File: src/rtl/tinytpu_pkg.sv
// Shared definitions for the tinytpu operand loader: default sizes, the loader
// FSM state type and the flat-bus element index helper.
package tinytpu_pkg;

  localparam int D_W_DEF = 8;
  localparam int N_DEF   = 2;

  typedef enum logic [1:0] {
    IDLE = 2'd0,
    LOAD = 2'd1,
    FULL = 2'd2
  } state_t;

  // Element k of a flat matrix bus lives at bits [k*D_W +: D_W].
  function automatic int idx(input int row, input int col, input int n = N_DEF);
    return row * n + col;
  endfunction

endpackage

File: src/rtl/tinytpu_deser.sv
// One serial-to-parallel lane: a D_W-bit LSB-first shift register plus the bit
// counter that marks the cycle on which the final bit of a word arrives.
module tinytpu_deser #(
  parameter int D_W = 8
) (
  input  logic           clk,
  input  logic           rst,
  input  logic           clr_i,
  input  logic           shift_en_i,
  input  logic           bit_i,
  output logic [D_W-1:0] word_o,
  output logic           word_done_o
);

  localparam int CW = (D_W > 1) ? $clog2(D_W) : 1;

  logic [D_W-1:0] sr_q;
  logic [CW-1:0]  bit_cnt_q;
  logic           last_bit;

  assign last_bit = (bit_cnt_q == CW'(D_W - 1));

  always_ff @(posedge clk) begin
    if (rst || clr_i) begin
      sr_q      <= '0;
      bit_cnt_q <= '0;
    end else if (shift_en_i) begin
      sr_q      <= {bit_i, sr_q[D_W-1:1]};
      bit_cnt_q <= last_bit ? '0 : bit_cnt_q + 1'b1;
    end
  end

  // The completed word includes the bit arriving this cycle, so it can be
  // committed on the same edge that samples it.
  assign word_o      = {bit_i, sr_q[D_W-1:1]};
  assign word_done_o = shift_en_i && last_bit;

endmodule

File: src/rtl/tinytpu_rx_loader.sv
// Bit-serial operand loader: deserialises matrix A and B streams into flat
// element buses and hands them to the systolic core with a valid/ready pair.
module tinytpu_rx_loader
  import tinytpu_pkg::*;
#(
  parameter  int D_W   = D_W_DEF,
  parameter  int N     = N_DEF,
  localparam int ELEMS = N * N,
  localparam int BUS_W = ELEMS * D_W
) (
  input  logic             clk,
  input  logic             rst,
  input  logic             data_in_x,
  input  logic             data_in_y,
  input  logic             load_en,
  input  logic             init,
  output logic [BUS_W-1:0] a_flat,
  output logic [BUS_W-1:0] b_flat,
  output logic             mat_valid,
  input  logic             mat_ready,
  output logic             busy,
  output logic             overrun
);

  localparam int EW = (ELEMS > 1) ? $clog2(ELEMS) : 1;

  state_t           state_q;
  logic [EW-1:0]    elem_cnt_q, elem_cnt_d;
  logic [BUS_W-1:0] a_flat_q, b_flat_q;
  logic             mat_valid_q, busy_q, overrun_q;

  logic             shift_en;
  logic             last_elem;
  logic             wr_en;
  logic [D_W-1:0]   x_word, y_word;
  logic             x_done, y_done;

  // init wins over load_en, so a bit presented alongside init never shifts in.
  assign shift_en  = (state_q == LOAD) && load_en && !init;
  assign last_elem = (elem_cnt_q == EW'(ELEMS - 1));
  // Both lanes share shift_en and clear, so their strobes coincide exactly.
  assign wr_en     = x_done && y_done;

  always_comb begin
    elem_cnt_d = last_elem ? '0 : elem_cnt_q + 1'b1;
  end

  tinytpu_deser #(.D_W(D_W)) u_deser_x (
    .clk         (clk),
    .rst         (rst),
    .clr_i       (init),
    .shift_en_i  (shift_en),
    .bit_i       (data_in_x),
    .word_o      (x_word),
    .word_done_o (x_done)
  );

  tinytpu_deser #(.D_W(D_W)) u_deser_y (
    .clk         (clk),
    .rst         (rst),
    .clr_i       (init),
    .shift_en_i  (shift_en),
    .bit_i       (data_in_y),
    .word_o      (y_word),
    .word_done_o (y_done)
  );

  always_ff @(posedge clk) begin
    if (rst) begin
      state_q     <= IDLE;
      elem_cnt_q  <= '0;
      a_flat_q    <= '0;
      b_flat_q    <= '0;
      mat_valid_q <= 1'b0;
      busy_q      <= 1'b0;
      overrun_q   <= 1'b0;
    end else if (init) begin
      // Old bus contents stay until each element is rewritten by the new frame.
      state_q     <= LOAD;
      elem_cnt_q  <= '0;
      mat_valid_q <= 1'b0;
      busy_q      <= 1'b1;
      overrun_q   <= 1'b0;
    end else begin
      case (state_q)
        IDLE: ;
        LOAD: begin
          if (wr_en) begin
            a_flat_q[elem_cnt_q*D_W +: D_W] <= x_word;
            b_flat_q[elem_cnt_q*D_W +: D_W] <= y_word;
            elem_cnt_q <= elem_cnt_d;
            if (last_elem) begin
              state_q     <= FULL;
              mat_valid_q <= 1'b1;
              busy_q      <= 1'b0;
            end
          end
        end
        FULL: begin
          if (load_en) overrun_q <= 1'b1;
          if (mat_ready) begin
            state_q     <= LOAD;
            elem_cnt_q  <= '0;
            mat_valid_q <= 1'b0;
            busy_q      <= 1'b1;
          end
        end
        default: state_q <= IDLE;
      endcase
    end
  end

  assign a_flat    = a_flat_q;
  assign b_flat    = b_flat_q;
  assign mat_valid = mat_valid_q;
  assign busy      = busy_q;
  assign overrun   = overrun_q;

endmodule

File: config.mk
export PLATFORM = asap7
export DESIGN_NAME = tinytpu_rx_loader
export DESIGN_NICKNAME = d
export VERILOG_FILES = /design/src/rtl/tinytpu_pkg.sv /design/src/rtl/tinytpu_deser.sv /design/src/rtl/tinytpu_rx_loader.sv
export SDC_FILE = /design/constraint.sdc
export NUM_CORES = 1
export LEC_CHECK = 0
export BUFFER_PORTS_ARGS = -buffer_cell BUFx4_ASAP7_75t_R
export CAP_MARGIN = 30
export CORE_MARGIN = 3
export CORE_UTILIZATION = 61
export CORNER = TC
export DETAILED_ROUTE_END_ITERATION = 10
export GPL_TIMING_DRIVEN = 0
export PLACE_DENSITY_LB_ADDON = 0.12
export SLEW_MARGIN = 20
export SYNTH_ARGS = -nofsm -noshare
export SYNTH_HDL_FRONTEND = slang
export SYNTH_SLANG_ARGS = --single-unit
File: constraint.sdc
# times in ps, capacitances in fF
create_clock -name clk -period 470 [get_ports clk]
set_clock_uncertainty 10 [all_clocks]
set_input_delay 94 -clock clk [delete_from_list [all_inputs] [get_ports clk]]
set_output_delay 94 -clock clk [all_outputs]
set_load 5 [all_outputs]
Word-level counts from Yosys, hierarchy flattened
Index checks and enable logic that the tools add are counted.
{"block": "classes", "n_bitwise": 2, "shift": 3, "n_mux": 22, "add_sub_neg": 4, "n_eq_ne": 12, "n_reduce_logical": 18}
{"operator": "indexed part select 8 x 34 -> 32 bit", "count": 2}
{"operator": "bitwise mux 32 bit", "count": 2}
{"operator": "negation 5 -> 34 bit", "count": 1}
{"operator": "variable shift 8 x 34 -> 32 bit (first input constant)", "count": 1}
{"operator": "AND reduction 4 bit", "count": 4}
{"operator": "2-to-1 mux 2 bit", "count": 6}
{"operator": "!= test 3 bit (second input constant)", "count": 3}
{"operator": "2-to-1 mux 1 bit", "count": 8}
{"operator": "!= test 2 bit (second input constant)", "count": 4}
{"operator": "adder 3 x 1 -> 3 bit (second input constant)", "count": 2}
{"operator": "== test 3 bit (second input constant)", "count": 2}
{"operator": "2-to-1 mux 3 bit", "count": 2}
{"operator": "one-hot mux 2 bit (3 select lines)", "count": 1}
{"operator": "AND reduction 3 bit", "count": 2}
{"operator": "logical AND 1 bit", "count": 5}
{"operator": "== test 2 bit (second input constant)", "count": 2}
{"operator": "one-hot mux 1 bit (2 select lines)", "count": 2}
{"operator": "one-hot mux 2 bit (2 select lines)", "count": 1}
{"operator": "nonzero test 3 bit", "count": 1}
{"operator": "adder 2 x 1 -> 2 bit (second input constant)", "count": 1}
{"operator": "== test 2 x 1 -> 1 bit (second input constant)", "count": 1}
{"operator": "zero test 2 bit", "count": 1}
{"operator": "inverter 1 bit", "count": 2}
{"operator": "AND reduction 2 bit", "count": 1}
{"operator": "other kinds (4)", "count": 4}
{"block": "totals", "inputBits": 7, "ff_bits": 93, "out_inout_bits": 67, "word_cells": 73}

Logic depth before layout (Yosys ltp)
Gate-level depths: netlist of the first run.
{"block": "logic_depth", "word_depth": 8, "depth_mapped": 7, "mapped_depth_nobuf": 4}

By module
Synthesis of the first run repeated with hierarchy kept, for this count alone.
{"block": "hier_totals", "cells_unflattened": 460, "area_unflattened_um2": 60.215}
{"mod": "tinytpu_rx_loader", "area_each_um2": 47.472, "instances": 1, "seq_area_each_um2": 20.704, "cells_each": 364}
{"mod": "tinytpu_deser", "area_each_um2": 6.371, "instances": 2, "seq_area_each_um2": 2.916, "cells_each": 48}

Least setup slack after synthesis of the first run
OpenSTA, ideal clock, no wires.
{"block": "synth_timing", "kind": "input -> register", "startpoint": "input load_en", "endpoint": "register a_flat_q[21], in the netlist a_flat[21]", "setup_ps": 20.9, "t_arrival_ps": 284.9, "setup_slack_ps": 154.3, "t_required_ps": 439.1, "cell_stages": 6, "n_path_buf": 2, "cell_sequence": "INVx1 > OR5x1 > BUFx3 > BUFx3 > OR5x1 > OAI21x1"}
{"block": "synth_between", "elab_chain_len": 5, "word_cells_on_any_way": 6, "classes_between": "reduce/logical (6)"}
{"item": "start: declaration", "line_no": "tinytpu_rx_loader.sv:15", "text": "input logic load_en,"}
{"item": "logical AND 1 bit * (2 in series)", "line_no": "tinytpu_rx_loader.sv:39", "text": "assign shift_en = (state_q == LOAD) && load_en && !init;"}
{"item": "logical AND 1 bit", "line_no": "tinytpu_deser.sv:36", "text": "assign word_done_o = shift_en_i && last_bit;"}
{"item": "logical AND 1 bit *", "line_no": "tinytpu_rx_loader.sv:42", "text": "assign wr_en = x_done && y_done;"}
{"item": "AND reduction 3 bit (no line) *"}
{"item": "end signal: indexed assignment", "line_no": "tinytpu_rx_loader.sv:89", "text": "a_flat_q[elem_cnt_q*D_W +: D_W] <= x_word;"}
{"item": "end: declaration", "line_no": "tinytpu_rx_loader.sv:29", "text": "logic [BUS_W-1:0] a_flat_q, b_flat_q;"}
Mark *: on every way between the ends. The rest lies on a longest branch, timed or not.
A chain may end at the register's enable or synchronous reset.

Final worst setup path of the first run
{"block": "layout_timing", "startpoint": "register state_q[1]", "endpoint": "register a_flat_q[20], in the netlist a_flat[20]"}
{"block": "layout_between", "elab_chain_len": 6, "word_cells_on_any_way": 7, "classes_between": "eq/ne (1); reduce/logical (6)"}
{"item": "start: declaration", "line_no": "tinytpu_rx_loader.sv:27", "text": "state_t state_q;"}
{"item": "start signal: assignment", "line_no": "tinytpu_rx_loader.sv:70", "text": "state_q <= IDLE;"}
{"item": "start signal: assignment", "line_no": "tinytpu_rx_loader.sv:79", "text": "state_q <= LOAD;"}
{"item": "start signal: assignment", "line_no": "tinytpu_rx_loader.sv:93", "text": "state_q <= FULL;"}
{"item": "== test 2 x 1 -> 1 bit *", "line_no": "tinytpu_rx_loader.sv:39, tinytpu_rx_loader.sv:85"}
{"item": "logical AND 1 bit (2 in series)", "line_no": "tinytpu_rx_loader.sv:39"}
{"item": "logical AND 1 bit", "line_no": "tinytpu_deser.sv:36"}
{"item": "logical AND 1 bit", "line_no": "tinytpu_rx_loader.sv:42"}
{"item": "AND reduction 3 bit (no line) *"}
Marks and branches as above.

==> impl_summary.md, run 1 <==
GRT
The final global-route overflow total is 0. Entering global routing, the biggest net connects 17 pins. The via count of the first global-routing pass was 4110. The total track usage is 6.686%.

The wire length of the first global-routing pass is 2.145 mm.

Floorplan
The die width is 15.86 um. The die area is 251.6 um2. In this run the core area contains 35 standard-cell rows. The number of top-level pins is 74. The die is 15.86 um tall.

The core area is 92.87 um2. The initial core utilization is 63.89%.

Clock tree
The master cell of the clock root buffer is BUFx2. The longest clock path from root to sink contains 2 buffers. The number of clock buffers inserted by TritonCTS is 9. The number of buffers inserted to repair setup after CTS is 0. The TritonCTS clock tree is built. After clock tree synthesis, the clock-pin slew on the worst setup and hold paths is 46 ps. The post-cts hold buffer count is 0. The total clock sinks is 91. The count of instances resized after the clock tree is built is 0. The clock reaches the later pin of the worst-skew pair after 71 ps. The CTS H-tree depth is 3.

STA
Setup violations remaining at the end of the flow were counted as 0. The total negative setup slack is 0 ps. The clock period minus final worst setup slack is 337.4 ps. Setup slack closes at 132.6 ps.

The achievable clock frequency is 2.964 GHz. The final-report max-slew violation count is 0. The final hold violation count was 0. Setup repair after global routing left no endpoint under its margin.

The worst-case headroom to the max-slew limit is 79.02%. For the pin with the worst max-slew slack, the measured transition is 67.14 ps. The share of the clock period used by the worst path is 71.79%.

Synth
For this run, the number of Yosys warnings is 1. Counting flops and latches in the post-synthesis netlist gives 91. The post-synthesis sequential area ratio is 44.72%. The net count of the mapped netlist is 475. Each instance of the synthesized netlist takes up on average 0.1268 um2. The number of different library cells in the post-synthesis netlist is 29.

Synthesis produced a netlist whose cell count is 468. The post-synthesis cell area is 59.34 um2.

Detailed routing
The sum of routed wire length over all layers is 1.407 mm. After detailed routing, the number of vias per cell comes to 7.267. The routed length per placed instance is 2.248 um.

The post-detailed-route count of antenna-violating nets is 0. The overall via count from detail_route is 4549. The number of optimization iterations in the first detailed-route pass is 4.

The detailed-route DRC error count is 0. For this block, the initial DRC count from the detailed router was 186.

Power
The sum of internal, switching and leakage power is 0.3818 mW. IR analysis of the VDD net gives a maximum drop of 2.785 mV. The leakage power summed over all cells is 76.91 nW. The power density normalized to cell area is 5405 nW/um2.

Cells and area
The library cell used most frequently in the layout, excluding fill and tap cells, is INVx1. The final net count is 558. The share of post-route cells with drive strength above 1 is 37.41%.

The share of the core filled with cells in the final layout is 76.06%. The design area is 70.64 um2. Leaving out fill and tap cells, the most frequent cells in the layout are 94 x INVx1, 91 x DFFHQNx1, 72 x BUFx4, 50 x OA211x2, 40 x OR3x1. Fill cells in the final layout number 486. The count of inserted antenna diode cells is 0. From synthesis to final layout, the design area changed by 19.04%.

Setup path
The startpoint of the worst register-to-register path is state_q[1]. The worst setup path is launched from a flop. The critical path starts at state_q[1]. The critical path class is reg2reg. At the worst endpoint, the required time is 516 ps. At the worst endpoint, the arrival time is 383 ps. The highest net fanout along the worst path is 10. The capturing element type of the critical path is a flop.

Min path
In this run the most critical hold path is launched from mat_ready. The worst min-delay path category is in2reg.

Placement
The placed instances occupy a cell area of 68.73 um2. The worst slack at placement is 106.3 ps. The global placer's final weighted congestion is 0.5638. Buffers placed on the I/O ports in this run total 72.

Once detailed placement completed, the half-perimeter wirelength came to 1.061 mm.

Run status
The run finished with clean final reports.

Flow run
Across the run, the number of max-cap violations was 0.
## Yosys cell counts
| cell | count | share of area, % |
|---|---|---|
| NAND3x1 | 1 | 0.27 |
| AOI21x1 | 2 | 0.39 |
| DFFHQNx1 | 91 | 45 |
| NAND2x1 | 17 | 2.5 |
| OR3x2 | 2 | 0.34 |
| INVx2 | 1 | 0.098 |
| AO221x1 | 1 | 0.25 |
| XOR2x2 | 1 | 0.27 |
| OAI21x1 | 19 | 3.7 |
| OR2x2 | 17 | 2.5 |
| BUFx3 | 6 | 0.88 |
| OR4x1 | 1 | 0.17 |
| AND3x1 | 6 | 0.88 |
| BUFx2 | 26 | 3.2 |
| OA211x2 | 50 | 9.8 |
| OA21x2 | 6 | 1.0 |
| BUFx6f | 4 | 0.98 |
| OR4x2 | 1 | 0.20 |
| AND2x2 | 2 | 0.29 |
| INVx1 | 94 | 6.9 |
| OR3x1 | 40 | 5.9 |
| AO21x1 | 16 | 2.4 |
| OR5x1 | 20 | 3.9 |
| AOI211x1 | 1 | 0.29 |
| NOR2x1 | 21 | 3.1 |
| AND5x1 | 18 | 3.5 |
| NOR2x2 | 1 | 0.25 |
| XNOR2x2 | 1 | 0.27 |
| BUFx12f | 2 | 0.88 |
## path summary, 6_finish.rpt
check / endpoint / slack, ps / cells after the start
hold / removal: state_q[1] / 39 / 3
setup reg to reg: a_flat[20] / 133 / 6
setup / recovery: a_flat[20] / 133 / 6
hold reg to reg: overrun / 56 / 2
## per-stage QoR
| step | hold WS, ps | cells |
|---|---|---|
| finish | 39.13 | 626 |
| global route | 34.54 | 626 |
| CTS | 38.40 | 626 |
| detailed placement | 57.63 | 610 |
| global placement | 57.31 | 610 |
| floorplan | 56.79 | 468 |
## worst max-delay path: stages (launching register included)
cell	delay, ps
DFFHQNx1	82
INVx2	20
OR5x1	67
BUFx3	41
BUFx3	32
OR5x1	55
OAI21x1	11
## flip-flops by register name, summed over array words and instances, names as in the netlist, 2 cells and up
signal and flops:
u_deser_y.bit_cnt_q 3, u_deser_x.sr_q 7, state_q 2, u_deser_y.sr_q 7, a_flat 32, b_flat 32, elem_cnt_q 2, u_deser_x.bit_cnt_q 3
## cell families after synthesis
group           share of synthesized area, %
flops                                  44.72
simple gates                           23.88
xor+xnor                              0.5405
compound gates                         17.89
buf+inv                                12.97
## area by class of cell
type / instances / area [um2] / share of cell area [%]
inverter: 95 / 4.170 / 5.903
multi-input combinational: 244 / 25.11 / 35.54
tap: 70 / 2.041 / 2.890
clock buffer: 11 / 1.210 / 1.713
timing repair buffer: 72 / 7.348 / 10.40
clock inverter: 5 / 0.6998 / 0.9907
sequential: 91 / 26.54 / 37.56
buffer: 38 / 3.528 / 4.995
## power by group
part / total [mW] / switching, mW / leakage, nW / internal (mW)
Combinational: 0.0171 / 0.0110 / 54.9 / 0.00605
Clock: 0.135 / 0.0847 / 2.07 / 0.0508
Sequential: 0.229 / 0.00114 / 19.9 / 0.228
## per-layer routing
metal	up-vias	wire length, um	global-route usage [%]
M1	1755	-	-
M2	2345	475	14.20
M3	382	614	12.18
M4	59	267	4.574
M5	6	49	1.859
M6	2	1	0
M7	-	0	0
(Power assumes the default switching activity.)
==> run 2: changes to the inputs <==
--- a/config.mk
+++ b/config.mk
@@ -5,10 +5,11 @@
 export SDC_FILE = /design/constraint.sdc
 export NUM_CORES = 1
 export LEC_CHECK = 0
+export ABC_AREA = 1
 export BUFFER_PORTS_ARGS = -buffer_cell BUFx4_ASAP7_75t_R
 export CAP_MARGIN = 30
 export CORE_MARGIN = 3
-export CORE_UTILIZATION = 61
+export CORE_UTILIZATION = 57
 export CORNER = TC
 export DETAILED_ROUTE_END_ITERATION = 10
 export GPL_TIMING_DRIVEN = 0
==> constraint.sdc (replaced) <==
# times in ps, capacitances in fF
create_clock -name clk -period 315 [get_ports clk]
set_clock_uncertainty 10 [all_clocks]
set_input_delay 63 -clock clk [delete_from_list [all_inputs] [get_ports clk]]
set_output_delay 63 -clock clk [all_outputs]
set_load 5 [all_outputs]
==> run 2 against run 1 <==
Non-clock buffer count shrank 7; global-route usage fell by 0.98 points; via count shrank 9.3%; total power grew 59%; worst hold slack got worse by 32 ps; critical path type unchanged; critical endpoint is now a_flat[11].
==> impl_summary.md, run 2 <==
Synth
The leading register cell type out of synthesis is DFFHQNx1 (unchanged). The post-synthesis register bit count came to 91 (unchanged). The largest area contributor in the netlist is DFFHQNx1 (unchanged). The net count of the mapped netlist was 482 (was 475). The async set or reset register ratio after synthesis is 0% (unchanged). The dominant cell by count in the synthesized netlist is INVx1 (unchanged). The portion of synthesized cell area occupied by the leading cell type is 44.16% (was 44.72%). Most common library cells after synthesis: 94 x INVx1, 91 x DFFHQNx1, 71 x AOI21x1 (was 94 x INVx1, 91 x DFFHQNx1, 50 x OA211x2). The post-synthesis sequential area ratio is 44.16% (was 44.72%). The synthesized area divided by synthesized cell count is 0.1265 um2 (was 0.1268 um2). The post-synthesis instance total is 475 (was 468).

Cell types with the largest area share after synthesis: DFFHQNx1 44%, AOI21x1 14%, AO21x1 7.4% (was DFFHQNx1 45%, OA211x2 9.8%, INVx1 6.9%). The number of different library cells in the post-synthesis netlist is 27 (was 29). The warning count from the yosys run is 1 (unchanged).

The post-synthesis cell area is 60.08 um2 (was 59.34 um2).

Placement
The number of placed instances, taps included is 621 (was 610). The global placer's final weighted congestion is 0.5634 (was 0.5638). The number of I/O port buffers was 72 (unchanged). The detailed placement HPWL came to 999.8 um (was 1.061 mm). The worst slack at placement is 13.28 ps (was 106.3 ps). The standard cell area after detailed placement is 69.59 um2 (was 68.73 um2).

Clock tree
The maximum clock path buffer count is 2 (unchanged). The post-cts hold buffer count is 0 (unchanged). The total clock sinks is 91 (unchanged).

The worst-skew pair later-pin latency is 68 ps (was 71 ps). The count of instances resized after the clock tree is built is 0 (unchanged). The clock-pin slew reported for the worst setup and hold paths after clock tree synthesis was 43 ps (was 46 ps). The number of buffers inserted to repair setup after CTS is 0 (unchanged). The CTS H-tree depth is 3 (unchanged).

The TritonCTS clock tree is built (unchanged). The master cell of the clock root buffer is BUFx2 (unchanged). The number of clock buffers inserted by TritonCTS is 9 (unchanged).

Cells and area
The share of the core filled with cells in the final layout is 70.36% (was 76.06%). The design area is 71.73 um2 (was 70.64 um2). The final instance count without filler cells came to 637 (was 626). Most frequent cells in the layout: 94 x INVx1, 91 x DFFHQNx1, 72 x BUFx4, 71 x AOI21x1 (was 94 x INVx1, 91 x DFFHQNx1, 72 x BUFx4, 50 x OA211x2, 40 x OR3x1). The number of filler cells placed in the layout is 576 (was 486). The share of post-route cells with drive strength above 1 is 28.95% (was 37.41%). The most common cell after layout, fill and taps aside is INVx1 (unchanged). The count of inserted antenna diode cells is 0 (unchanged).

The final net count is 565 (was 558). The area overhead of the layout relative to synthesis was 19.39% (was 19.04%).

Floorplan
The die area is 264.6 um2 (was 251.6 um2). The number of top-level pins is 74 (unchanged). The core area came to 102.0 um2 (was 92.87 um2). The chip height came to 16.27 um (was 15.86 um). The initial core utilization is 58.93% (was 63.89%).

The die width is 16.27 um (was 15.86 um). The number of rows in the core area is 37 (was 35).

Setup path
The signal arrival time at the worst endpoint is 340 ps (was 383 ps). The capturing element type of the critical path is a flop (unchanged). The startpoint of the worst register-to-register path is u_deser_x.bit_cnt_q[0] (was state_q[1]). Ordered list of cells on the worst path: NOR3x1 > NAND3x1 > INVx2 > BUFx3 > BUFx4f > AO21x1 > AOI21x1 (was INVx2 > OR5x1 > BUFx3 > BUFx3 > OR5x1 > OAI21x1). The count of buffering cells on the critical path with inverters included is 3 (unchanged). The minimum setup slack among reg-to-reg paths is 16 ps (was 133 ps). The critical path class was reg2reg (unchanged). The required time at the endpoint of the critical path came to 357 ps (was 516 ps). The cell count of the worst reg-to-reg path is 7 (was 6).

The highest net fanout along the worst path came to 10 (unchanged). The logic depth of the worst path, buffers included is 7 (was 6). The cell type of the slowest stage on the worst timing path is DFFHQNx1 (unchanged).

The type of element launching the critical path is a flop (unchanged). The end of the worst register-to-register path is a_flat[11] (was a_flat[20]). The kind of cell adding the most delay to the critical path was simple AND/OR/NAND/NOR gates (unchanged). The peak per-stage delay on the critical path came to 74 ps (was 82 ps).

Detailed routing
The number of optimization iterations in the first detailed-route pass is 4 (unchanged). The post-detailed-route count of antenna-violating nets is 0 (unchanged). The overall via count from detail_route is 4125 (was 4549). The post-detailed-route via-to-cell ratio is 6.476 (was 7.267). The DRC marker count from the first detailed-route iteration is 64 (was 186). The sum of routed wire length over all layers was 1.230 mm (was 1.407 mm). The detailed-route DRC error count came to 0 (unchanged). The routed length per placed instance is 1.931 um (was 2.248 um).

GRT
The total track usage came to 5.705% (was 6.686%). The final global-route overflow total is 0 (unchanged). The largest net degree at the start of global routing is 15 (was 17). The via count of the first global-routing pass was 3921 (was 4110).

The wire length of the first global-routing pass is 1.970 mm (was 2.145 mm).

STA
The clock period minus final worst setup slack is 298.7 ps (was 337.4 ps). The worst-case headroom to the max-slew limit is 76.73% (was 79.02%). The worst setup margin is 16.31 ps (was 132.6 ps).

The final-report max-slew violation count is 0 (unchanged). The number of setup violations in the final report is 0 (unchanged). The achievable clock frequency is 3.348 GHz (was 2.964 GHz). The share of the clock period used by the worst path is 94.82% (was 71.79%).

The post-route worst hold slack came to 6.978 ps (was 39.13 ps). RSZ-0062 raised after global routing: no (unchanged). The slew at the pin closest to its max-slew limit is 74.46 ps (was 67.14 ps). The final hold violation count is 0 (unchanged).

The total negative setup slack came to 0 ps (unchanged).

Min path
The sink of the worst hold path is a_flat[31] (was state_q[1]). The launch point of the worst hold path is data_in_x (was mat_ready). The instance count along the most critical hold path is 3 (unchanged).

The worst min-delay path category was in2reg (unchanged).

Run status
Outcome: complete, no violations (unchanged).

Power
The leakage power summed over all cells is 75.38 nW (was 76.91 nW). The power density normalized to cell area is 8472 nW/um2 (was 5405 nW/um2). The worst vdd rail ir drop was 4.050 mV (was 2.785 mV). The sum of internal, switching and leakage power is 0.6077 mW (was 0.3818 mW).

Flow run
The number of maximum-capacitance constraint violations is 0 (unchanged).
[run 2: cell families after synthesis]
group / synth area share, %
AND/OR/NAND/NOR: 13.30
buffers and inverters: 12.08
AO/OA/AOI/OAI: 30.45
flip-flops: 44.16
[run 2: worst max-delay path by stage]
stage	startpoint	end
after floorplan	u_deser_x.bit_cnt_q[0]	a_flat[10]
after CTS	u_deser_x.bit_cnt_q[0]	a_flat[11]
after detailed placement	init	b_flat[30]
after global routing	u_deser_x.bit_cnt_q[0]	a_flat[11]
after global placement	init	b_flat[30]
final	u_deser_x.bit_cnt_q[0]	a_flat[11]
[run 2: routing by layer]
| layer | vias to the layer above | wire length (um) | share of wire, % | GRT usage, % |
|---|---|---|---|---|
| M1 | 1699 | - | - | - |
| M5 | 0 | 39 | 3.2 | 1.605 |
| M7 | - | 0 | 0 | 0 |
| M6 | 0 | 0 | 0 | 0 |
| M4 | 50 | 127 | 10 | 3.116 |
| M3 | 185 | 571 | 46 | 10.81 |
| M2 | 2191 | 491 | 40 | 12.29 |
[run 2: final cells by class]
class	instances	area (um2)	area share [%]
sequential	91	26.54	36.99
multi-input combinational	255	26.29	36.65
timing repair buffer	72	7.348	10.24
inverter	98	4.359	6.077
buffer	31	2.901	4.045
tap	74	2.158	3.008
clock buffer	16	2.143	2.988
[run 2: report_power, final]
part	total, mW	internal, mW	switching, mW	leakage (nW)
clock	0.238	0.124	0.114	2.83
combinational	0.0278	0.00917	0.0186	52.6
sequential	0.342	0.340	0.00169	19.9
[run 2: worst min-delay path, cell delays in order]
cell	delay [ps]
BUFx4	24
OAI21x1	13
AOI21x1	8
==> run 3: changes to the inputs <==
==> constraint.sdc (replaced) <==
# times in ps, capacitances in fF
create_clock -name clk -period 315 [get_ports clk]
set_clock_uncertainty 10 [all_clocks]
set_input_delay 31.5 -clock clk [delete_from_list [all_inputs] [get_ports clk]]
set_output_delay 31.5 -clock clk [all_outputs]
set_load 5 [all_outputs]
==> run 3 against run 2 <==
Non-clock buffer count is 9 higher; global-route usage is 0.056 points higher; worst hold slack worse by 2.4 ps; sequential cell count stayed put; clock-buffer cell count stayed put; maximum frequency is 0.26% lower; final cell count is 1.4% higher; largest cell class unchanged.
==> impl_summary.md, run 3 (synthesized netlist as in run 2, its figures left out) <==
Cells and area
The area overhead of the layout relative to synthesis was 20.48% (was 19.39%). The most common cell after layout, fill and taps aside is INVx1 (unchanged). The share of the core filled with cells in the final layout is 71.00% (was 70.36%). Most frequent cells in the layout: 94 x INVx1, 91 x DFFHQNx1, 72 x BUFx4, 71 x AOI21x1 (unchanged). The number of filler cells placed in the layout is 573 (was 576). The final net count is 574 (was 565). The design area is 72.39 um2 (was 71.73 um2). The count of inserted antenna diode cells was 0 (unchanged). The share of post-route cells with drive strength above 1 is 30.07% (was 28.95%).

GRT
The M4 track demand over resource in global routing was 3.057% (was 3.116%). The total track usage is 5.761% (was 5.705%). The largest net degree at the start of global routing is 15 (unchanged). The via count of the first global-routing pass was 3975 (was 3921). The final global-route overflow total came to 0 (unchanged).

The fraction of M2 tracks used by global routing is 12.46% (was 12.29%). The global routing usage on M3 is 10.95% (was 10.81%). The global routing's busiest layer is M2 (unchanged). The wire length of the first global-routing pass is 1.991 mm (was 1.970 mm).

Clock tree
The clock-pin slew reported for the worst setup and hold paths after clock tree synthesis came to 42 ps (was 43 ps). The total clock sinks is 91 (unchanged). The master cell of the clock root buffer is BUFx2 (unchanged). The CTS H-tree depth is 3 (unchanged). The number of clock buffers inserted by TritonCTS was 9 (unchanged). The TritonCTS clock tree is built (unchanged).

The worst-skew pair later-pin latency is 68 ps (about the same). The number of buffers inserted to repair setup after CTS is 0 (unchanged). The maximum clock path buffer count is 2 (unchanged).

STA
The slew at the pin closest to its max-slew limit was 73.01 ps (was 74.46 ps). RSZ-0062 raised after global routing: no (unchanged). The number of setup violations in the final report was 0 (unchanged). The share of the clock period used by the worst path is 95.07% (was 94.82%). The worst setup margin is 15.53 ps (was 16.31 ps). The clock period minus final worst setup slack is 299.5 ps (was 298.7 ps).

The total negative setup slack is 0 ps (unchanged). The achievable clock frequency came to 3.339 GHz (was 3.348 GHz). The worst-case headroom to the max-slew limit is 77.18% (was 76.73%). The final-report max-slew violation count was 0 (unchanged). The final hold violation count came to 0 (unchanged). The post-route worst hold slack came to 4.599 ps (was 6.978 ps).

Power
The net switching power is 0.1344 mW (was 0.1338 mW). The power share of the clock group came to 39.0% (was 39.2%). The power density normalized to cell area came to 8423 nW/um2 (was 8472 nW/um2). The worst vdd rail ir drop came to 4.066 mV (was 4.050 mV). The sequential fraction of design power is 56.1% (was 56.3%). The share of total power consumed by net switching is 22.04% (was 22.02%). The leakage power summed over all cells is 75.99 nW (was 75.38 nW). The logic gate share of total power is 4.9% (was 4.6%). The cell internal power dissipation is 0.4753 mW (was 0.4739 mW).

Setup path
The kind of cell adding the most delay to the critical path is simple AND/OR/NAND/NOR gates (unchanged). The cell type of the slowest stage on the worst timing path was DFFHQNx1 (unchanged). The minimum setup slack among reg-to-reg paths is 16 ps (about the same). The required time at the endpoint of the critical path is 357 ps (about the same). The type of element launching the critical path is a flop (unchanged).

Ordered list of cells on the worst path: NOR3x1 > NAND3x1 > INVx2 > BUFx3 > BUFx4f > AO21x1 > AOI21x1 (unchanged). The signal arrival time at the worst endpoint came to 341 ps (was 340 ps). The peak per-stage delay on the critical path is 74 ps (about the same). The critical path class is reg2reg (unchanged). The capturing element type of the critical path is a flop (unchanged). The count of buffering cells on the critical path with inverters included is 3 (unchanged). The highest net fanout along the worst path is 10 (unchanged).

Detailed routing
The routed length per placed instance is 1.920 um (was 1.931 um). The DRC marker count from the first detailed-route iteration came to 68 (was 64). The sum of routed wire length over all layers was 1.240 mm (was 1.230 mm). The post-detailed-route count of antenna-violating nets came to 0 (unchanged). The detailed-route DRC error count was 0 (unchanged). The overall via count from detail_route is 4161 (was 4125). The number of optimization iterations in the first detailed-route pass is 4 (unchanged). The post-detailed-route via-to-cell ratio came to 6.441 (was 6.476).

Placement
The worst slack at placement is 27.73 ps (was 13.28 ps). The global placer's final weighted congestion is 0.5634 (unchanged). The standard cell area after detailed placement is 69.59 um2 (unchanged). The detailed placement HPWL is 999.8 um (unchanged). The number of I/O port buffers is 72 (unchanged).

Floorplan
The initial core utilization is 58.93% (unchanged). The core area came to 102.0 um2 (unchanged). The die area came to 264.6 um2 (unchanged). The chip height is 16.27 um (unchanged).

The number of top-level pins is 74 (unchanged). The number of rows in the core area is 37 (unchanged). The die width is 16.27 um (unchanged).

Flow run
The number of maximum-capacitance constraint violations is 0 (unchanged).

Run status
Outcome: complete, no violations (unchanged).

Min path
The worst min-delay path category is in2reg (unchanged).
## run 3: power groups by stage
stage	logic [mW]	clock network (mW)	registers, mW
final	0.0297	0.238	0.342
after global routing	0.0315	0.250	0.342
after CTS	0.0299	0.239	0.342
after detailed placement	0.0280	0	0.358
after global placement	0.0278	0	0.358
after floorplan	0.0226	0	0.358
## run 3: path summary, 6_finish.rpt
kind	startpoint	endpoint	cells past startpoint
max reg2reg	u_deser_x.bit_cnt_q[0]	a_flat[11]	7
max	u_deser_x.bit_cnt_q[0]	a_flat[11]	7
min reg2reg	a_flat[27]	a_flat[27]	1
min	mat_ready	state_q[1]	5
## run 3: through the flow
step	cells	power [mW]
2_1_floorplan	475	0.3802
3_3_place_gp	621	0.3857
3_5_place_dp	621	0.3859
4_1_cts	646	0.6108
5_1_grt	646	0.6236
6_report	646	0.6098
## run 3: what timing repair did
item                      CTS  global route
hold buffers                9             0
resized for setup           0             0
hold endpoints to repair   18             0
## run 3: layout make-up
type | count | area (um2) | area share [%]
plain buffers | 31 | 2.901 | 4.008
inverters | 98 | 4.359 | 6.022
flip-flops and latches | 91 | 26.54 | 36.66
clock buffers | 16 | 2.143 | 2.961
repair buffers | 81 | 8.004 | 11.06
well taps | 74 | 2.158 | 2.981
multi-input cells | 255 | 26.29 | 36.31
## run 3: tightest hold or removal path, delay by kind of cell
| family | cells | cell delay [ps] |
|---|---|---|
| buf+inv | 3 | 45 |
| simple gates | 1 | 14 |
| compound gates | 1 | 11 |
## run 3: routing by layer
layer | wire [um] | up-vias
M1 | - | 1717
M2 | 493 | 2203
M3 | 575 | 193
M4 | 130 | 48
M5 | 40 | 0
M6 | 0 | 0
M7 | 0 | -
